This run uses the ASAP7 PDK with modified .lib files. The gates' delay, capacitance and power values were changed, so the results differ from those of the original ASAP7. The other PDK files (.lef, .gds, wire RC) are unchanged.

==> config.mk <==
export PLATFORM = asap7
export DESIGN_NAME = acs_path_metric
export DESIGN_NICKNAME = d
export VERILOG_FILES = /design/src/rtl/acs_path_metric.sv
export SDC_FILE = /design/constraint.sdc
export NUM_CORES = 1
export LEC_CHECK = 0
export BC_NLDM_LIB_FILES = /design/modified/asap7sc7p5t_AO_RVT_FF_nldm_211120.lib /design/modified/asap7sc7p5t_INVBUF_RVT_FF_nldm_220122.lib /design/modified/asap7sc7p5t_OA_RVT_FF_nldm_211120.lib /design/modified/asap7sc7p5t_SIMPLE_RVT_FF_nldm_211120.lib /design/modified/asap7sc7p5t_SEQ_RVT_FF_nldm_220123.lib
export BUFFER_PORTS_ARGS = -buffer_cell BUFx4_ASAP7_75t_R
export CAP_MARGIN = 20
export CORE_UTILIZATION = 55
export CORNER = BC
export DETAILED_ROUTE_END_ITERATION = 8
export MAX_ROUTING_LAYER = M5
export PLACE_DENSITY = 0.85
export SYNTH_ARGS = -nofsm -noshare
export SYNTH_HDL_FRONTEND = slang
export SYNTH_SLANG_ARGS = --single-unit
==> constraint.sdc <==
# times in ps, capacitances in fF
create_clock -name clk -period 1740 [get_ports clk]
set_input_delay 87 -clock clk [delete_from_list [all_inputs] [get_ports clk]]
set_output_delay 87 -clock clk [all_outputs]
set_load 1 [all_outputs]
==> src/rtl/acs_path_metric.sv <==
// Add-compare-select and path-metric stage of the 4-state TCM Viterbi decoder.
// Optional macro ACS_KNOWN_START_EN: frame start assumes the encoder begins in state 0.
module acs_path_metric #(
  parameter int BM_W = 3,
  parameter int PM_W = 6
) (
  input  logic            clk,
  input  logic            reset,
  input  logic            in_valid,
  input  logic            start,
  input  logic [BM_W-1:0] bm0,
  input  logic [BM_W-1:0] bm1,
  input  logic [BM_W-1:0] bm2,
  input  logic [BM_W-1:0] bm3,
  input  logic            bsel0,
  input  logic            bsel1,
  input  logic            bsel2,
  input  logic            bsel3,
  output logic            out_valid,
  output logic [3:0]      dec,
  output logic [3:0]      sel,
  output logic [1:0]      best_state,
  output logic [PM_W-1:0] pm0,
  output logic [PM_W-1:0] pm1,
  output logic [PM_W-1:0] pm2,
  output logic [PM_W-1:0] pm3
);

  localparam int              CW     = PM_W + 1;
  localparam logic [PM_W-1:0] PM_MAX = {PM_W{1'b1}};

  logic [PM_W-1:0] pm_q    [4];
  logic [PM_W-1:0] init_pm [4];
  logic [PM_W-1:0] old_pm  [4];
  logic [PM_W-1:0] surv    [4];
  logic [PM_W-1:0] pm_next [4];
  logic [CW-1:0]   cand_a  [4];
  logic [CW-1:0]   cand_b  [4];
  logic [CW-1:0]   win     [4];
  logic [BM_W-1:0] bm      [4];
  logic [3:0]      bsel;
  logic [3:0]      dec_next;
  logic [3:0]      sel_next;
  logic [PM_W-1:0] surv_min;
  logic [1:0]      best_next;

  assign bm[0] = bm0;
  assign bm[1] = bm1;
  assign bm[2] = bm2;
  assign bm[3] = bm3;
  assign bsel  = {bsel3, bsel2, bsel1, bsel0};

`ifdef ACS_KNOWN_START_EN
  assign init_pm[0] = '0;
  assign init_pm[1] = PM_MAX;
  assign init_pm[2] = PM_MAX;
  assign init_pm[3] = PM_MAX;
`else
  assign init_pm[0] = '0;
  assign init_pm[1] = '0;
  assign init_pm[2] = '0;
  assign init_pm[3] = '0;
`endif

  // State n is reached from {n[0],0} via subset n, or from {n[0],1} via subset n^2.
  for (genvar n = 0; n < 4; n++) begin : g_acs
    localparam int PA = (n % 2) * 2;
    localparam int PB = PA + 1;
    localparam int SB = n ^ 2;

    assign old_pm[n]   = start ? init_pm[n] : pm_q[n];
    assign cand_a[n]   = {1'b0, old_pm[PA]} + CW'(bm[n]);
    assign cand_b[n]   = {1'b0, old_pm[PB]} + CW'(bm[SB]);
    assign dec_next[n] = cand_a[n] > cand_b[n];
    assign sel_next[n] = dec_next[n] ? bsel[SB] : bsel[n];
    assign win[n]      = dec_next[n] ? cand_b[n] : cand_a[n];
    assign surv[n]     = (win[n] > {1'b0, PM_MAX}) ? PM_MAX : win[n][PM_W-1:0];
    assign pm_next[n]  = surv[n] - surv_min;
  end

  // Strict compares keep the lowest index on ties.
  always_comb begin
    surv_min  = surv[0];
    best_next = 2'd0;
    if (surv[1] < surv_min) begin
      surv_min  = surv[1];
      best_next = 2'd1;
    end
    if (surv[2] < surv_min) begin
      surv_min  = surv[2];
      best_next = 2'd2;
    end
    if (surv[3] < surv_min) begin
      surv_min  = surv[3];
      best_next = 2'd3;
    end
  end

  always_ff @(posedge clk) begin
    if (!reset) begin
      pm_q       <= '{default: '0};
      dec        <= '0;
      sel        <= '0;
      best_state <= '0;
      out_valid  <= 1'b0;
    end else if (in_valid) begin
      pm_q       <= pm_next;
      dec        <= dec_next;
      sel        <= sel_next;
      best_state <= best_next;
      out_valid  <= 1'b1;
    end else begin
      out_valid  <= 1'b0;
    end
  end

  assign pm0 = pm_q[0];
  assign pm1 = pm_q[1];
  assign pm2 = pm_q[2];
  assign pm3 = pm_q[3];

endmodule

==> asap7_excerpts/config.mk <==
# Some lines of asap7/config.mk
# A value set with ?= is a default, which the design's own settings replace.
export DONT_USE_CELLS          = *x1p*_ASAP7* *xp*_ASAP7*
export DONT_USE_CELLS          += SDF* ICG*
export PLACE_DENSITY ?= 0.60
export MIN_ROUTING_LAYER       ?= M2
export MIN_CLK_ROUTING_LAYER   ?= M4
export MAX_ROUTING_LAYER       ?= M7
==> asap7_excerpts/tech.lef <==
# Some lines of asap7/lef/asap7_tech_1x_201209.lef
LAYER M1
  TYPE ROUTING ;
  DIRECTION VERTICAL ;
  PITCH 0.036 ;
  WIDTH 0.018 ;
END M1
LAYER M2
  TYPE ROUTING ;
  DIRECTION HORIZONTAL ;
  WIDTH 0.018 ;
  PITCH 0.045 0.036 ;
END M2
LAYER M3
  TYPE ROUTING ;
  DIRECTION VERTICAL ;
  PITCH 0.036 ;
  WIDTH 0.018 ;
END M3
LAYER M4
  TYPE ROUTING ;
  DIRECTION HORIZONTAL ;
  PITCH 0.048 ;
  WIDTH 0.024 ;
END M4
LAYER M5
  TYPE ROUTING ;
  DIRECTION VERTICAL ;
  PITCH 0.048 ;
  WIDTH 0.024 ;
END M5
LAYER M6
  TYPE ROUTING ;
  DIRECTION HORIZONTAL ;
  PITCH 0.064 ;
  WIDTH 0.032 ;
END M6
LAYER M7
  TYPE ROUTING ;
  DIRECTION VERTICAL ;
  PITCH 0.064 ;
  WIDTH 0.032 ;
  TYPE ROUTING ;
  DIRECTION VERTICAL ;
END M7
# Some lines of asap7/lef/asap7sc7p5t_28_R_1x_220121a.lef
SITE asap7sc7p5t
  CLASS CORE ;
  SIZE 0.054 BY 0.270 ;
END asap7sc7p5t
==> asap7_excerpts/setRC.tcl <==
# Some lines of asap7/setRC.tcl
# Resistance in kohm and capacitance in fF, per um of wire. Final timing uses extracted values instead.
set_layer_rc -layer M2 -resistance 4.62311E-02 -capacitance 1.84542E-01
set_layer_rc -layer M3 -resistance 3.63251E-02 -capacitance 1.53955E-01
set_layer_rc -layer M4 -resistance 2.03083E-02 -capacitance 1.89434E-01
set_layer_rc -layer M5 -resistance 1.93005E-02 -capacitance 1.71593E-01
set_layer_rc -layer M6 -resistance 1.18619E-02 -capacitance 1.76146E-01
set_layer_rc -layer M7 -resistance 1.25311E-02 -capacitance 1.47030E-01
set_wire_rc -signal -resistance 3.23151E-02 -capacitance 1.73323E-01
set_wire_rc -clock -resistance 5.13971E-02 -capacitance 1.44549E-01
==> asap7_excerpts/modified/cells.lib <==
/* modified .lib: these are not the original PDK's values */
/* An excerpt, not the whole library; the values are the modified ones that the flow read. It holds,
   for a selection of cell families, the type with the most instances after synthesis of run 1. Some
   cells of the worst setup path after synthesis of run 1 are included. Delay tables are given for
   some arcs of that path, cut to the rows and columns near its slews and loads. Where several
   tables fit an arc's edges, the slowest sets its delay; tables that set no delay on this path are
   left out. The other tables are samples, cut to their first index points. Units and nominal
   conditions, the same in each file, are given once. Everything else is left out. */
/* /design/modified/asap7sc7p5t_AO_RVT_FF_nldm_211120.lib (modified) */
library (asap7sc7p5t_AO_RVT_FF_nldm_211120) {
  delay_model : table_lookup;
  capacitive_load_unit (1,ff);
  leakage_power_unit : "1pW";
  time_unit : "1ps";
  voltage_unit : "1V";
  input_threshold_pct_fall : 50;
  input_threshold_pct_rise : 50;
  nom_voltage : 0.77;
  output_threshold_pct_fall : 50;
  output_threshold_pct_rise : 50;
  slew_lower_threshold_pct_fall : 10;
  slew_lower_threshold_pct_rise : 10;
  slew_upper_threshold_pct_fall : 90;
  slew_upper_threshold_pct_rise : 90;
  lu_table_template (delay_template_7x7_x1) {
    variable_1 : input_net_transition;
    variable_2 : total_output_net_capacitance;
  }
  cell (AO21x1_ASAP7_75t_R) {
    area : 0.08748;
    leakage_power () {
      value : 131.224;
    }
    pin (Y) {
      direction : output;
      function : "(A1 * A2) + (B)";
      max_capacitance : 46.08;
      timing () {
        related_pin : "B";
        timing_sense : positive_unate;
        timing_type : combinational;
        when : "(!A1 * A2)";
        cell_rise (delay_template_7x7_x1) {
          index_1 ("5, 10, 20");
          index_2 ("1.44, 2.88, 5.76");
          values ( \
            "12.3529, 16.2316, 23.7806", \
            "13.799, 17.6899, 25.24", \
            "15.9425, 19.8722, 27.4452" \
          );
        }
      }
    }
    pin (A1) {
      direction : input;
      capacitance : 0.545607;
      rise_capacitance : 0.545607;
      fall_capacitance : 0.538205;
    }
    pin (A2) {
      direction : input;
      capacitance : 0.558072;
      rise_capacitance : 0.558072;
      fall_capacitance : 0.557921;
    }
    pin (B) {
      direction : input;
      capacitance : 0.558327;
      rise_capacitance : 0.5516;
      fall_capacitance : 0.558327;
    }
  }
}
/* /design/modified/asap7sc7p5t_INVBUF_RVT_FF_nldm_220122.lib (modified) */
library (asap7sc7p5t_INVBUF_RVT_FF_nldm_211120) {
  lu_table_template (delay_template_7x7_x1) {
    variable_1 : input_net_transition;
    variable_2 : total_output_net_capacitance;
  }
  cell (BUFx2_ASAP7_75t_R) {
    area : 0.0729;
    leakage_power () {
      value : 76.5412;
    }
    pin (Y) {
      direction : output;
      function : "A";
      max_capacitance : 92.16;
    }
    pin (A) {
      direction : input;
      capacitance : 0.467404;
      rise_capacitance : 0.467404;
      fall_capacitance : 0.467132;
    }
  }
  cell (BUFx4f_ASAP7_75t_R) {
    area : 0.11664;
    pin (Y) {
      direction : output;
      function : "A";
      max_capacitance : 184.32;
      timing () {
        related_pin : "A";
        timing_sense : positive_unate;
        timing_type : combinational;
        cell_fall (delay_template_7x7_x1) {
          index_1 ("10, 20");
          index_2 ("2.88, 5.76, 11.52");
          values ( \
            "16.6811, 19.2025, 23.5352", \
            "20.2007, 22.6716, 27.0215" \
          );
        }
      }
    }
    pin (A) {
      direction : input;
      capacitance : 0.88286;
      rise_capacitance : 0.88286;
      fall_capacitance : 0.882406;
    }
  }
  cell (INVx1_ASAP7_75t_R) {
    area : 0.04374;
    leakage_power () {
      value : 36.204;
    }
    pin (Y) {
      direction : output;
      function : "!A";
      max_capacitance : 46.08;
      timing () {
        related_pin : "A";
        timing_sense : negative_unate;
        timing_type : combinational;
        cell_fall (delay_template_7x7_x1) {
          index_1 ("10, 20, 40, 80");
          index_2 ("2.88, 5.76, 11.52, 23.04");
          values ( \
            "18.76, 29.6581, 51.5719, 95.3971", \
            "23.6922, 35.0612, 56.8184, 100.709", \
            "30.8456, 44.9623, 67.4964, 111.328", \
            "39.6347, 58.7844, 87.5077, 132.193" \
          );
        }
      }
    }
    pin (A) {
      direction : input;
      capacitance : 0.581159;
      rise_capacitance : 0.581126;
      fall_capacitance : 0.581159;
    }
  }
}
/* /design/modified/asap7sc7p5t_OA_RVT_FF_nldm_211120.lib (modified) */
library (asap7sc7p5t_OA_RVT_FF_nldm_211120) {
  lu_table_template (delay_template_7x7_x1) {
    variable_1 : input_net_transition;
    variable_2 : total_output_net_capacitance;
  }
  power_lut_template (power_template_7x7_x1) {
    variable_1 : input_transition_time;
    variable_2 : total_output_net_capacitance;
  }
  cell (OA211x2_ASAP7_75t_R) {
    area : 0.11664;
    leakage_power () {
      value : 194.47;
    }
    pin (Y) {
      direction : output;
      function : "(A1 * B * C) + (A2 * B * C)";
      max_capacitance : 92.16;
      timing () {
        related_pin : "A1";
        timing_sense : positive_unate;
        timing_type : combinational;
        cell_rise (delay_template_7x7_x1) {
          index_1 ("20, 40");
          index_2 ("1.44, 2.88");
          values ( \
            "21.396, 23.9954", \
            "25.4813, 28.1168" \
          );
        }
      }
      internal_power () {
        related_pin : "C";
        when : "(!A1 * A2 * B)";
        rise_power (power_template_7x7_x1) {
          index_1 ("5, 10");
          index_2 ("1.44, 2.88, 5.76");
          values ( \
            "0.208009, 0.213447, 0.221816", \
            "0.20608, 0.211334, 0.219776" \
          );
        }
      }
    }
    pin (A1) {
      direction : input;
      capacitance : 0.465403;
      rise_capacitance : 0.46151;
      fall_capacitance : 0.465403;
    }
    pin (A2) {
      direction : input;
      capacitance : 0.49056;
      rise_capacitance : 0.490258;
      fall_capacitance : 0.49056;
    }
    pin (B) {
      direction : input;
      capacitance : 0.375835;
      rise_capacitance : 0.375835;
      fall_capacitance : 0.37005;
    }
    pin (C) {
      direction : input;
      capacitance : 0.384644;
      rise_capacitance : 0.384644;
      fall_capacitance : 0.377662;
    }
  }
}
/* /design/modified/asap7sc7p5t_SIMPLE_RVT_FF_nldm_211120.lib (modified) */
library (asap7sc7p5t_SIMPLE_RVT_FF_nldm_250407) {
  lu_table_template (delay_template_7x7) {
    variable_1 : input_net_transition;
    variable_2 : total_output_net_capacitance;
  }
  power_lut_template (power_template_7x7) {
    variable_1 : input_transition_time;
    variable_2 : total_output_net_capacitance;
  }
  cell (AND2x2_ASAP7_75t_R) {
    area : 0.08748;
    cell_leakage_power : 88.6478;
    leakage_power () {
      value : 88.6478;
    }
    pin (Y) {
      direction : output;
      function : "(A * B)";
      max_capacitance : 92.16;
    }
    pin (A) {
      direction : input;
      capacitance : 0.424145;
      rise_capacitance : 0.424145;
      fall_capacitance : 0.415677;
    }
    pin (B) {
      direction : input;
      capacitance : 0.432758;
      rise_capacitance : 0.432104;
      fall_capacitance : 0.432758;
    }
  }
  cell (AND5x2_ASAP7_75t_R) {
    area : 0.2916;
    pin (Y) {
      direction : output;
      function : "(A * B * C * D * E)";
      max_capacitance : 368.64;
      timing () {
        related_pin : "A";
        timing_sense : positive_unate;
        timing_type : combinational;
        cell_rise (delay_template_7x7) {
          index_1 ("20, 40");
          index_2 ("5.76, 11.52");
          values ( \
            "53.0062, 67.6888", \
            "59.3366, 74.2388" \
          );
        }
      }
    }
    pin (A) {
      direction : input;
      capacitance : 0.814972;
      rise_capacitance : 0.81246;
      fall_capacitance : 0.814972;
    }
    pin (B) {
      direction : input;
      capacitance : 0.77895;
      rise_capacitance : 0.77895;
      fall_capacitance : 0.755692;
    }
    pin (C) {
      direction : input;
      capacitance : 0.802793;
      rise_capacitance : 0.802793;
      fall_capacitance : 0.779332;
    }
    pin (D) {
      direction : input;
      capacitance : 0.777818;
      rise_capacitance : 0.777818;
      fall_capacitance : 0.751688;
    }
    pin (E) {
      direction : input;
      capacitance : 0.769027;
      rise_capacitance : 0.769027;
      fall_capacitance : 0.742869;
    }
  }
  cell (FAx1_ASAP7_75t_R) {
    area : 0.20412;
    cell_leakage_power : 157.064;
    leakage_power () {
      value : 157.064;
    }
    pin (CON) {
      direction : output;
      function : "(!A * !B) + (!A * !CI) + (!B * !CI)";
      max_capacitance : 46.08;
      timing () {
        related_pin : "B";
        timing_sense : negative_unate;
        timing_type : combinational;
        when : "(!A * CI)";
        cell_rise (delay_template_7x7) {
          index_1 ("40, 80");
          index_2 ("0.72, 1.44, 2.88");
          values ( \
            "36.2542, 43.0606, 54.747", \
            "46.9073, 55.68, 70.7185" \
          );
        }
      }
    }
    pin (SN) {
      direction : output;
      function : "(A * B * !CI) + (A * !B * CI) + (!A * B * CI) + (!A * !B * !CI)";
      max_capacitance : 46.08;
    }
    pin (A) {
      direction : input;
      capacitance : 2.10458;
      rise_capacitance : 2.10458;
      fall_capacitance : 2.10264;
    }
    pin (B) {
      direction : input;
      capacitance : 2.30924;
      rise_capacitance : 2.30587;
      fall_capacitance : 2.30924;
    }
    pin (CI) {
      direction : input;
      capacitance : 1.70083;
      rise_capacitance : 1.69851;
      fall_capacitance : 1.70083;
    }
  }
  cell (NAND2x1_ASAP7_75t_R) {
    area : 0.08748;
    cell_leakage_power : 67.181;
    leakage_power () {
      value : 67.181;
    }
    pin (Y) {
      direction : output;
      function : "(!A) + (!B)";
      max_capacitance : 46.08;
      timing () {
        related_pin : "B";
        timing_sense : negative_unate;
        timing_type : combinational;
        cell_fall (delay_template_7x7) {
          index_1 ("10, 20, 40");
          index_2 ("0.72, 1.44, 2.88");
          values ( \
            "6.96035, 9.01247, 12.3944", \
            "8.42965, 11.1537, 15.4827", \
            "10.0955, 13.7512, 19.4774" \
          );
        }
      }
    }
    pin (A) {
      direction : input;
      capacitance : 0.917133;
      rise_capacitance : 0.917133;
      fall_capacitance : 0.888513;
    }
    pin (B) {
      direction : input;
      capacitance : 0.918467;
      rise_capacitance : 0.917099;
      fall_capacitance : 0.918467;
    }
  }
  cell (NOR2x1_ASAP7_75t_R) {
    area : 0.08748;
    cell_leakage_power : 52.7538;
    leakage_power () {
      value : 52.7538;
    }
    pin (Y) {
      direction : output;
      function : "(!A * !B)";
      max_capacitance : 46.08;
      timing () {
        related_pin : "B";
        timing_sense : negative_unate;
        timing_type : combinational;
        cell_rise (delay_template_7x7) {
          index_1 ("20, 40");
          index_2 ("0.72, 1.44");
          values ( \
            "13.4958, 17.6157", \
            "17.0014, 22.3566" \
          );
        }
      }
    }
    pin (A) {
      direction : input;
      capacitance : 0.99139;
      rise_capacitance : 0.958003;
      fall_capacitance : 0.99139;
    }
    pin (B) {
      direction : input;
      capacitance : 1.00481;
      rise_capacitance : 1.00481;
      fall_capacitance : 1.00303;
    }
  }
  cell (OR3x1_ASAP7_75t_R) {
    area : 0.08748;
    cell_leakage_power : 108.482;
    leakage_power () {
      value : 108.482;
    }
    pin (Y) {
      direction : output;
      function : "(A) + (B) + (C)";
      max_capacitance : 46.08;
    }
    pin (A) {
      direction : input;
      capacitance : 0.725601;
      rise_capacitance : 0.725601;
      fall_capacitance : 0.724238;
    }
    pin (B) {
      direction : input;
      capacitance : 0.680638;
      rise_capacitance : 0.667621;
      fall_capacitance : 0.680638;
    }
    pin (C) {
      direction : input;
      capacitance : 0.717357;
      rise_capacitance : 0.702811;
      fall_capacitance : 0.717357;
    }
  }
  cell (OR4x1_ASAP7_75t_R) {
    area : 0.10206;
    pin (Y) {
      direction : output;
      function : "(A) + (B) + (C) + (D)";
      max_capacitance : 46.08;
      timing () {
        related_pin : "C";
        timing_sense : positive_unate;
        timing_type : combinational;
        cell_fall (delay_template_7x7) {
          index_1 ("10, 20, 40");
          index_2 ("0.72, 1.44");
          values ( \
            "24.6092, 27.3348", \
            "26.2878, 29.0101", \
            "29.1143, 31.9394" \
          );
        }
      }
    }
    pin (A) {
      direction : input;
      capacitance : 0.729192;
      rise_capacitance : 0.729192;
      fall_capacitance : 0.727472;
    }
    pin (B) {
      direction : input;
      capacitance : 0.681146;
      rise_capacitance : 0.66838;
      fall_capacitance : 0.681146;
    }
    pin (C) {
      direction : input;
      capacitance : 0.679691;
      rise_capacitance : 0.665629;
      fall_capacitance : 0.679691;
    }
    pin (D) {
      direction : input;
      capacitance : 0.699792;
      rise_capacitance : 0.684504;
      fall_capacitance : 0.699792;
    }
  }
  cell (XNOR2x1_ASAP7_75t_R) {
    area : 0.17496;
    pin (Y) {
      direction : output;
      function : "(A * B) + (!A * !B)";
      max_capacitance : 46.08;
      timing () {
        related_pin : "B";
        timing_sense : positive_unate;
        timing_type : combinational;
        when : "A";
        cell_fall (delay_template_7x7) {
          index_1 ("10, 20, 40");
          index_2 ("0.72, 1.44, 2.88, 5.76, 11.52");
          values ( \
            "24.7555, 27.7201, 33.1295, 43.3035, 63.1768", \
            "29.8291, 32.793, 38.205, 48.4142, 68.2721", \
            "37.1043, 40.1599, 45.6302, 55.8975, 75.7718" \
          );
        }
      }
    }
    pin (A) {
      direction : input;
      capacitance : 1.66441;
      rise_capacitance : 1.62021;
      fall_capacitance : 1.66441;
    }
    pin (B) {
      direction : input;
      capacitance : 1.68225;
      rise_capacitance : 1.6681;
      fall_capacitance : 1.68225;
    }
  }
  cell (XNOR2x2_ASAP7_75t_R) {
    area : 0.16038;
    cell_leakage_power : 134.298;
    leakage_power () {
      value : 134.298;
    }
    pin (Y) {
      direction : output;
      function : "(A * B) + (!A * !B)";
      max_capacitance : 92.16;
      internal_power () {
        related_pin : "B";
        rise_power (power_template_7x7) {
          index_1 ("5, 10, 20");
          index_2 ("1.44, 2.88, 5.76");
          values ( \
            "0.845632, 0.858977, 0.870302", \
            "0.837553, 0.8501, 0.862118", \
            "0.832656, 0.845453, 0.857584" \
          );
        }
      }
    }
    pin (A) {
      direction : input;
      capacitance : 1.07142;
      rise_capacitance : 1.06507;
      fall_capacitance : 1.07142;
    }
    pin (B) {
      direction : input;
      capacitance : 1.0042;
      rise_capacitance : 1.0042;
      fall_capacitance : 0.909035;
    }
  }
}
/* /design/modified/asap7sc7p5t_SEQ_RVT_FF_nldm_220123.lib (modified) */
library (asap7sc7p5t_SEQ_RVT_FF_nldm_220123) {
  lu_table_template (delay_template_7x7) {
    variable_1 : input_net_transition;
    variable_2 : total_output_net_capacitance;
  }
  power_lut_template (passive_power_template_7x1) {
    variable_1 : input_transition_time;
  }
  cell (DFFHQNx1_ASAP7_75t_R) {
    area : 0.2916;
    leakage_power () {
      value : 268.242;
    }
    pin (QN) {
      direction : output;
      function : "IQN";
      max_capacitance : 46.08;
      timing () {
        related_pin : "CLK";
        timing_sense : non_unate;
        timing_type : rising_edge;
        cell_rise (delay_template_7x7) {
          index_1 ("5, 10, 20");
          index_2 ("0.72, 1.44, 2.88");
          values ( \
            "46.2442, 50.8081, 58.2701", \
            "48.3991, 52.9084, 60.3789", \
            "51.9116, 56.4783, 63.9389" \
          );
        }
      }
    }
    pin (CLK) {
      direction : input;
      capacitance : 0.51679;
      rise_capacitance : 0.512275;
      fall_capacitance : 0.51679;
      internal_power () {
        when : "(!D * !QN)";
        fall_power (passive_power_template_7x1) {
          index_1 ("5, 10");
          values ( \
            "0.386867, 0.383744" \
          );
        }
      }
    }
    pin (D) {
      direction : input;
      capacitance : 0.615136;
      rise_capacitance : 0.615136;
      fall_capacitance : 0.613063;
    }
    ff (IQN,IQNN) {
      clocked_on : "CLK";
      next_state : "!D";
    }
  }
}
# results with the modified .lib
The excerpt's cells in the synthesized netlist of run 1

Cells by type:

| library cell                  | count | area (µm²) |
|---|---|---|
| INVx1                         | 101   | 4.418 |
| NAND2x1                       | 54    | 4.724 |
| AO21x1                        | 49    | 4.287 |
| OA211x2                       | 42    | 4.899 |
| NOR2x1                        | 41    | 3.587 |
| AND2x2                        | 38    | 3.324 |
| DFFHQNx1                      | 35    | 10.206 |
| OR3x1                         | 35    | 3.062 |
| BUFx2                         | 32    | 2.333 |
| XNOR2x2                       | 31    | 4.972 |
| FAx1                          | 19    | 3.878 |
| XNOR2x1                       | 12    | 2.100 |
| OR4x1                         | 5     | 0.510 |
| BUFx4f                        | 2     | 0.233 |
| AND5x2                        | 1     | 0.292 |
| types not in the excerpt (36) | 242   | 30.705 |
| all cells                     | 739   | 83.529 |

Cell delays on the worst setup path before layout of run 1

Ideal clock, no wire load.

Kind: input-to-reg
Input arrival: 87.0 ps

Arcs:

| library cell   | pins      | edges        | input transition (ps) | load capacitance (fF) | arc delay (ps) | arrival at the output (ps) |
|---|---|---|---|---|---|---|
| BUFx6f         | A to Y    | fall to fall | 0.0                   | 6.61                  | 13.8           | 100.8 |
| BUFx12f        | A to Y    | fall to fall | 10.3                  | 13.09                 | 18.5           | 119.3 |
| BUFx6f         | A to Y    | fall to fall | 11.7                  | 8.85                  | 19.5           | 138.9 |
| BUFx4f         | A to Y    | fall to fall | 12.6                  | 7.96                  | 21.8           | 160.6 |
| BUFx2          | A to Y    | fall to fall | 15.3                  | 6.39                  | 26.9           | 187.6 |
| NOR2x1         | B to Y    | fall to rise | 21.7                  | 1.35                  | 17.5           | 205.1 |
| NAND2x1        | B to Y    | rise to fall | 22.4                  | 1.70                  | 12.3           | 217.3 |
| FAx1           | CI to CON | fall to rise | 16.0                  | 1.07                  | 27.6           | 244.9 |
| XNOR2x2        | A to Y    | rise to fall | 43.9                  | 1.68                  | 55.3           | 300.2 |
| XNOR2x1        | B to Y    | fall to fall | 16.8                  | 3.86                  | 40.1           | 340.3 |
| XNOR2x1        | B to Y    | fall to fall | 39.2                  | 0.68                  | 36.6           | 376.9 |
| OR4x1          | C to Y    | fall to fall | 23.2                  | 0.72                  | 26.7           | 403.6 |
| (+16 left out) | --        | --           | --                    | --                    | --             | -- |
| BUFx2          | A to Y    | rise to rise | 6.2                   | 3.97                  | 19.6           | 759.7 |
| FAx1           | B to CON  | rise to fall | 17.0                  | 1.65                  | 28.9           | 788.7 |
| INVx1          | A to Y    | fall to rise | 43.3                  | 1.36                  | 25.4           | 814.1 |
| AND5x2         | A to Y    | rise to rise | 30.8                  | 4.57                  | 53.3           | 867.4 |
| OA211x2        | A1 to Y   | rise to rise | 34.8                  | 0.55                  | 22.8           | 890.2 |
| AO21x1         | B to Y    | rise to rise | 7.3                   | 2.96                  | 17.1           | 907.3 |
| INVx1          | A to Y    | rise to fall | 20.5                  | 6.93                  | 39.7           | 947.1 |
| FAx1           | B to CON  | fall to rise | 60.4                  | 1.07                  | 45.4           | 992.5 |
| XNOR2x2        | A to Y    | rise to fall | 57.6                  | 0.91                  | 55.5           | 1048.1 |
| XNOR2x2        | B to Y    | fall to rise | 14.1                  | 0.49                  | 36.5           | 1084.5 |
| OA211x2        | A2 to Y   | rise to rise | 11.0                  | 0.47                  | 16.8           | 1101.3 |
| BUFx2          | A to Y    | rise to rise | 6.7                   | 0.62                  | 13.8           | 1115.2 |

Arrival time: 1115.2 ps
Required time: 1719.4 ps
Slack: 604.3 ps

# results with the modified .lib
==> results of run 1 <==
-- cells by family after synthesis --
family	after synthesis
and+or+nand+nor	240
buffers and inverters	165
adders and majority gates	38
xor gates and xnor gates	58
DFF	35
AOI/OAI and AO/OA	203
-- worst max path at each step --
| stage | startpoint | end | slack, ps | cells after the start |
|---|---|---|---|---|
| final | start | pm0[2]$_SDFFE_PN0P_ | 614 | 28 |
| after global routing | start | pm1[2]$_SDFFE_PN0P_ | 580 | 28 |
| after CTS | start | pm0[2]$_SDFFE_PN0P_ | 621 | 28 |
| after detailed placement | start | pm0[2]$_SDFFE_PN0P_ | 562 | 28 |
| after global placement | start | pm0[2]$_SDFFE_PN0P_ | 585 | 28 |
| after floorplan | start | pm0[2]$_SDFFE_PN0P_ | 604 | 40 |
-- metal layers --
layer  part of all wire  routed length, um
M6                    0                  0
M2                 0.35                636
M7                    0                  0
M5                0.026                 46
M4                 0.13                226
M3                 0.49                892
-- sequential cells by signal, summed over array words and instances, names as in the netlist --
signal	count
pm0	6
pm1	6
pm2	6
pm3	6
dec	4
sel	4
best_state	2
out_valid	1
-- per-stage QoR --
step	hold WS, ps	instance area, sq um	setup WS [ps]
global route	46.47	86.81	579.6
floorplan	42.85	83.53	604.3
CTS	45.02	86.81	620.8
detailed placement	44.57	85.92	561.7
finish	44.81	86.81	613.7
global placement	44.16	85.92	584.8
-- critical path, stage by stage --
cell and delay, ps:
BUFx4 52, NOR2x1 40, AND2x2 42, FAx1 33
FAx1 89, INVx1 29, MAJx2 44, MAJx2 34
MAJx2 29, AO21x1 44, AO21x1 26, AND2x2 36
INVx1 40, XNOR2x1 42, OA31x2 39, NOR2x1 32
OAI21x1 21, NAND2x1 13, FAx1 35, INVx1 25
AND5x2 45, OAI21x1 40, AO21x1 27, INVx1 44
FAx1 51, XNOR2x2 57, XNOR2x2 37, OA211x2 18
-- placed cells by master (no fill, tap or decap), types with 3 or more instances in the layout --
cell      count
AO32x1        5
AOI211x1      6
XNOR2x1      12
AOI21x1      11
NOR3x1        7
OA21x2       27
AND2x2       38
OR2x2        22
AND3x1       19
FAx1         19
OAI21x1      15
AO221x1       8
AO21x2        3
MAJx2        19
INVx1       101
AO22x1       10
XOR2x1        3
AO21x1       49
AND4x1        5
XNOR2x2      31
OA211x2      42
NOR2x1       41
INVx2         3
NAND2x1      54
XOR2x2       12
NOR2x2        5
OAI22x1       5
AO31x2        5
DFFHQNx1     35
OA31x2        5
OR3x1        35
OA33x2        3
BUFx4        59
OR4x1         5
AO211x2       4
-- synth_stat cells, drive strengths merged (6+ instances only) --
cell type,count
INV,105
BUF,60
NAND2,54
AO21,52
NOR2,46
XNOR2,43
OA211,42
AND2,39
OR3,37
DFFHQN,35
OA21,27
OR2,22
AND3,20
FA,19
MAJ,19
OAI21,15
XOR2,15
AOI21,11
AO22,10
AO221,8
NOR3,7
AO32,6
AOI211,6
-- cell type report --
class | count | area, sq um | share of cell area
clock buffer | 8 | 0.8894 | 0.01025
inverter | 105 | 4.680 | 0.05391
multi-input combinational | 539 | 62.81 | 0.7235
sequential | 35 | 10.21 | 0.1176
tap | 90 | 2.624 | 0.03023
timing repair buffer | 55 | 5.599 | 0.06449
==> reports/metrics.cfg, run 1 <==
[drt]
drc = 0
drt-initial-drc-count = 264
vias = 6431
wl_per_cell_um = 2.167
ant_nets = 0
first_pass_iters = 4
vias_per_cell = 7.730
routed_wl_um = 1803

[timing]
hold_viol = 0
fmax_mhz = 887.9
finClkSkew_ps = 2.647
rsz0062_at_grt = no
setup_viol = 0
fin_crit_ps = 1126
timing.final.max_slew_violations = 0
setup_tns_ps = 0
tightest_slew_ps = 123.4
fin_crit_sh = 0.6473
slew_headroom = 0.6145

[global_routing]
grt_first_pass_wirelength_um = 2867
grtUsagem2 = 0.2450
busiest_layer = M2
overflow = 0
grt_pass1_vias = 5969
grt_max_degree = 52
track_usage = 0.1362
m3_usage = 0.2145
globalRoutem4Util = 0.02161

[outcome]
status = finished, final reports clean

[final_layout]
syn_to_final_growth_pct = 3.927
layout-drive-gt1-share = 0.3935
fin_cells = 832
fillers = 768
n_antenna_cell = 0
utilization = 0.5829
nNetsFinal = 780

[worst_hold_path]
holdCritPathClass = register to register
hold_end = dec[2]$_SDFFE_PN0P_
min_from = dec[2]$_SDFFE_PN0P_
holdPathStages = 1

[placement]
dp_hpwl_um = 1481
gp_congestion = 0.7186
placed_cells = 824
port_buffers = 54

[cts]
insertion_delay_ps = 48
ctsResizeCount = 0
cts_setup_buffers = 0
htreeDepth = 2
cts_tree = done
cts.sinks = 35
numCtsBuffers = 5
cts_root_buf = BUFx4
clkTransAtPathRegs_ps = 18
cts_hold_buf = 0
clockBufferDepth = 2

[setup_path]
worstPathMaxFanout = 51
worstReg2RegStart = pm0[0]$_SDFFE_PN0P_
reg2reg_depth = 27
cp-start-kind = primary input
worstPathRequired_ps = 1779
crit_path_end_kind = register
r2r-end = pm0[2]$_SDFFE_PN0P_
crit_type = primary input to register
arrival_ps = 1165
reg2reg_slack_ps = 623

[floorplanning]
initial_utilization = 0.5608
die_y_um = 14.32
die_area_sq_um = 205.1
boundaryPins = 55
die_x_um = 14.32
rows = 45
fp.coreArea_sq_um = 148.9

[synth]
ys_ff_latch = 35
synthFlopType = DFFHQNx1
async_flop_share = 0
avgSynthCellArea_sq_um = 0.1130
ys_seq_area_frac = 0.1222
synth.area.top_cells = DFFHQNx1 12%, XNOR2x2 6.0%, OA211x2 5.9%, NAND2x1 5.7%, INVx1 5.3%
synth_compound_area_frac = 0.2939
postSynthCellCount = 739
yosys.area.top_type_share = 0.1222
synth_area_sq_um = 83.53
ys_types = 51
synth_nets = 778
synth_xor_area_frac = 0.1140
synth_comb_area_leader = compound AO/OA/AOI/OAI gates
synth-simple-area-share = 0.2678
synth_warnings = 1
synth_fa_ha_area_frac = 0.07628
yosys.area.top_type = DFFHQNx1

[flow_run]
cap_violations = 0

Power of run 1 is left out: the tool's default activity adds up to more than one toggle a clock period on the data nets, which glitch-free logic cannot reach.
==> inputs of run 2 (changes only) <==
==> constraint.sdc (replaced) <==
# times in ps, capacitances in fF
create_clock -name clk -period 1160 [get_ports clk]
set_input_delay 58 -clock clk [delete_from_list [all_inputs] [get_ports clk]]
set_output_delay 58 -clock clk [all_outputs]
set_load 1 [all_outputs]
# results with the modified .lib
==> run 2 against run 1 <==
Compared with the run above: global-route usage is 0.21 points higher; cell count up 0.36%; die area unchanged; critical path depth grew 3.
==> reports/metrics.cfg, run 2 (synthesis results as in run 1) <==
[worst_hold_path]
hold_end = best_state[1]$_SDFFE_PN0P_
holdCritPathClass = primary input to register
holdPathStages = 2
min_from = in_valid

[final_layout]
register_area_sq_um = 10.21
fillers = 782
layout-drive-gt1-share = 0.3960
final_cell_mix = 101 x INVx1, 59 x BUFx4, 54 x NAND2x1
nNetsFinal = 783
multiInputGateArea_sq_um = 62.81
syn_to_final_growth_pct = 4.259
utilization = 0.5847
final_common_cell = INVx1
final_area_sq_um = 87.09
fin_cells = 835
n_antenna_cell = 0

[drt]
routed_wl_um = 1816
ant_nets = 0
dr_wl_m4_um = 224
wl_per_cell_um = 2.175
m2_length_um = 633
drc = 0
vias = 6563
route.m3.wl_um = 916
vias_per_cell = 7.860
drt-initial-drc-count = 144
first_pass_iters = 4

[timing]
timing.final.max_slew_violations = 0
fmax_mhz = 923.7
finClkSkew_ps = 2.681
rsz0062_at_grt = no
slew_headroom = 0.6875
fin_crit_sh = 0.9333
hold_viol = 0
setup_viol = 0
tightest_slew_ps = 100.0
fin_crit_ps = 1083
setup_tns_ps = 0

[placement]
dp_hpwl_um = 1506
gp_congestion = 0.7017
placed_cells = 827
port_buffers = 54
placed_area_sq_um = 86.18

[setup_path]
r2r-end = pm0[2]$_SDFFE_PN0P_
worstReg2RegStart = pm0[1]$_SDFFE_PN0P_
reg2reg_depth = 28
crit_slowest_cell = XOR2x2
slowest_delay_ps = 57
arrival_ps = 1121
crit_path_end_kind = register
worstPathMaxFanout = 32
reg2reg_slack_ps = 81
worstPathRequired_ps = 1199
cp-start-kind = primary input
crit_type = primary input to register

[cts]
cts_tree = done
cts_setup_buffers = 0
ctsResizeCount = 0
cts.sinks = 35
clkTransAtPathRegs_ps = 19
numCtsBuffers = 5
cts_root_buf = BUFx4
clockBufferDepth = 2
cts_hold_buf = 0
insertion_delay_ps = 48
htreeDepth = 2

[global_routing]
grt_first_pass_wirelength_um = 2891
m3_usage = 0.2208
grtUsagem2 = 0.2456
grt_pass1_vias = 5906
track_usage = 0.1382
busiest_layer = M2
overflow = 0
globalRoutem4Util = 0.02256
grt_max_degree = 33

[floorplanning]
die_x_um = 14.32
rows = 45
fp.coreArea_sq_um = 148.9
die_area_sq_um = 205.1
boundaryPins = 55
initial_utilization = 0.5608
die_y_um = 14.32

[flow_run]
cap_violations = 0

[outcome]
status = finished, final reports clean

==> run 2: changes by cell type in the layout (fill, tap and decap cells not counted) <==
| cell | before | now |
|---|---|---|
| BUFx3 | 2 | 4 |
| INVx5 | 0 | 1 |
==> run 2: cell type report <==
type	instances	area share
clock buffer	7	0.009208
clock inverter	1	0.001172
inverter	105	0.05374
multi-input combinational	539	0.7212
sequential	35	0.1172
tap	90	0.03014
timing repair buffer	58	0.06730
==> run 2: critical path: cells and delay by family <==
family	cells	cell delay (ps)
AOI/OAI and AO/OA	11	311
xor gates and xnor gates	6	252
and+or+nand+nor	7	200
buffers and inverters	4	154
adders and majority gates	3	115
==> run 2: per-layer routing <==
layer | part of all wire | up-vias
M7 | 0 | -
M6 | 0 | 0
M5 | 0.023 | 0
M4 | 0.12 | 46
M3 | 0.50 | 517
M2 | 0.35 | 3558
M1 | - | 2442
==> run 2: per-stage QoR <==
step	hold WS [ps]	setup WS [ps]
2_1_floorplan	42.85	53.25
3_3_place_gp	44.05	56.42
3_5_place_dp	44.01	29.96
4_1_cts	35.66	89.64
5_1_grt	34.38	45.02
6_report	36.02	77.41
==> run 2: how the worst max path moves through the flow <==
stage	from	cells past startpoint	end	slack [ps]
global route	pm0[1]$_SDFFE_PN0P_	28	pm0[2]$_SDFFE_PN0P_	45
detailed placement	start	29	pm0[2]$_SDFFE_PN0P_	30
global placement	start	29	pm0[2]$_SDFFE_PN0P_	56
finish	start	31	pm0[2]$_SDFFE_PN0P_	77
CTS	start	29	pm0[2]$_SDFFE_PN0P_	90
floorplan	start	40	pm0[2]$_SDFFE_PN0P_	53
Power of run 2 is left out for the same reason.
==> inputs of run 3 (changes only) <==
--- a/config.mk
+++ b/config.mk
@@ -13,6 +13,7 @@
 export DETAILED_ROUTE_END_ITERATION = 8
 export MAX_ROUTING_LAYER = M5
 export PLACE_DENSITY = 0.85
+export RECOVER_POWER = 50
 export SYNTH_ARGS = -nofsm -noshare
 export SYNTH_HDL_FRONTEND = slang
 export SYNTH_SLANG_ARGS = --single-unit
==> constraint.sdc (replaced) <==
# times in ps, capacitances in fF
create_clock -name clk -period 1298 [get_ports clk]
set_input_delay 64.9 -clock clk [delete_from_list [all_inputs] [get_ports clk]]
set_output_delay 64.9 -clock clk [all_outputs]
set_load 1 [all_outputs]
# results with the modified .lib
==> run 3 against run 2 <==
Compared with the run above: setup slack gained 94 ps; die area stayed put; flip-flop and latch count is the same; critical endpoint unchanged; hold slack improved by 7.7 ps.
==> reports/metrics.cfg, run 3 (synthesis results as in run 1) <==
[drt]
first_pass_iters = 5
drt-initial-drc-count = 210
dr_wl_m4_um = 226
vias_per_cell = 7.864
route.m3.wl_um = 905
wl_per_cell_um = 2.193
drc = 0
m2_length_um = 636
ant_nets = 0
routed_wl_um = 1822
vias = 6535

[final_layout]
register_area_sq_um = 10.21
fillers = 724
utilization = 0.5814
multiInputGateArea_sq_um = 62.81
n_antenna_cell = 0
syn_to_final_growth_pct = 3.665
final_cell_mix = 103 x INVx1, 58 x BUFx4, 54 x NAND2x1
layout-drive-gt1-share = 0.3900
nNetsFinal = 780
final_common_cell = INVx1

[timing]
slew_headroom = 0.6048
timing.final.max_slew_violations = 0
fin_crit_ps = 1127
hold_viol = 0
setup_tns_ps = 0
tightest_slew_ps = 126.5
setup_viol = 0
fmax_mhz = 887.3
finClkSkew_ps = 2.468
rsz0062_at_grt = no
setup_slack_ps = 171.0
fin_crit_sh = 0.8682

[global_routing]
grt_pass1_vias = 6029
overflow = 0
grt_max_degree = 52
track_usage = 0.1384
grt_first_pass_wirelength_um = 2927

[floorplanning]
die_x_um = 14.32
initial_utilization = 0.5608
rows = 45
die_y_um = 14.32
die_area_sq_um = 205.1
boundaryPins = 55
fp.coreArea_sq_um = 148.9

[cts]
cts_tree = done
numCtsBuffers = 5
cts_setup_buffers = 0
cts_hold_buf = 0
htreeDepth = 2
clockBufferDepth = 2
cts_root_buf = BUFx4
cts.sinks = 35
ctsResizeCount = 0
clkTransAtPathRegs_ps = 19
insertion_delay_ps = 48

[setup_path]
crit_type = register to register
worstPathRequired_ps = 1338
slowest_delay_ps = 93
reg2reg_slack_ps = 171
cp-start-kind = register
crit_path_end_kind = register
crit_slowest_cell = FAx1
arrival_ps = 1167
worstPathMaxFanout = 14

[placement]
port_buffers = 54
dp_hpwl_um = 1499
gp_congestion = 0.7168
pre_cts_slack_ps = 139.4

[worst_hold_path]
holdCritPathClass = primary input to register

[outcome]
status = finished, final reports clean

[flow_run]
cap_violations = 0

==> run 3: path summary, 6_finish.rpt <==
| kind | from | cells after the start | end |
|---|---|---|---|
| worst max-delay path | pm0[0]$_SDFFE_PN0P_ | 27 | pm0[2]$_SDFFE_PN0P_ |
| worst min-delay path | in_valid | 2 | best_state[1]$_SDFFE_PN0P_ |
| worst max register to register | pm0[0]$_SDFFE_PN0P_ | 27 | pm0[2]$_SDFFE_PN0P_ |
| worst min register to register | sel[0]$_SDFFE_PN0P_ | 1 | sel[0]$_SDFFE_PN0P_ |
==> run 3: layout make-up <==
cell class,instances,share of cell area
clock buffer,6,0.007577
clock inverter,1,0.0008419
inverter,105,0.05371
multi-input combinational,539,0.7254
sequential,35,0.1179
tap,90,0.03031
timing repair buffer,55,0.06432
==> run 3: critical path: cells and delay by family, from the launching register on <==
family          cells  cell delay [ps]
simple gates        6              210
fa+ha+maj           7              321
flops               1               86
compound gates      7              215
buf+inv             4              138
xor+xnor            3              137
==> run 3: through the flow <==
| stage | cell area (sq um) | hold slack, ps | std cells |
|---|---|---|---|
| after floorplan | 83.53 | 42.85 | 739 |
| after global placement | 85.92 | 44.16 | 824 |
| after detailed placement | 85.92 | 44.19 | 824 |
| after CTS | 86.65 | 43.05 | 831 |
| after global routing | 86.59 | 42.50 | 831 |
| final | 86.59 | 43.70 | 831 |
==> run 3: layer usage <==
layer,part of all wire,track usage,vias to the layer above
M7,0,-,-
M6,0,-,0
M5,0.030,0.02670,0
M4,0.12,0.01663,65
M3,0.50,0.2199,472
M2,0.35,0.2499,3556
M1,-,-,2442
Power of run 3 is left out for the same reason.
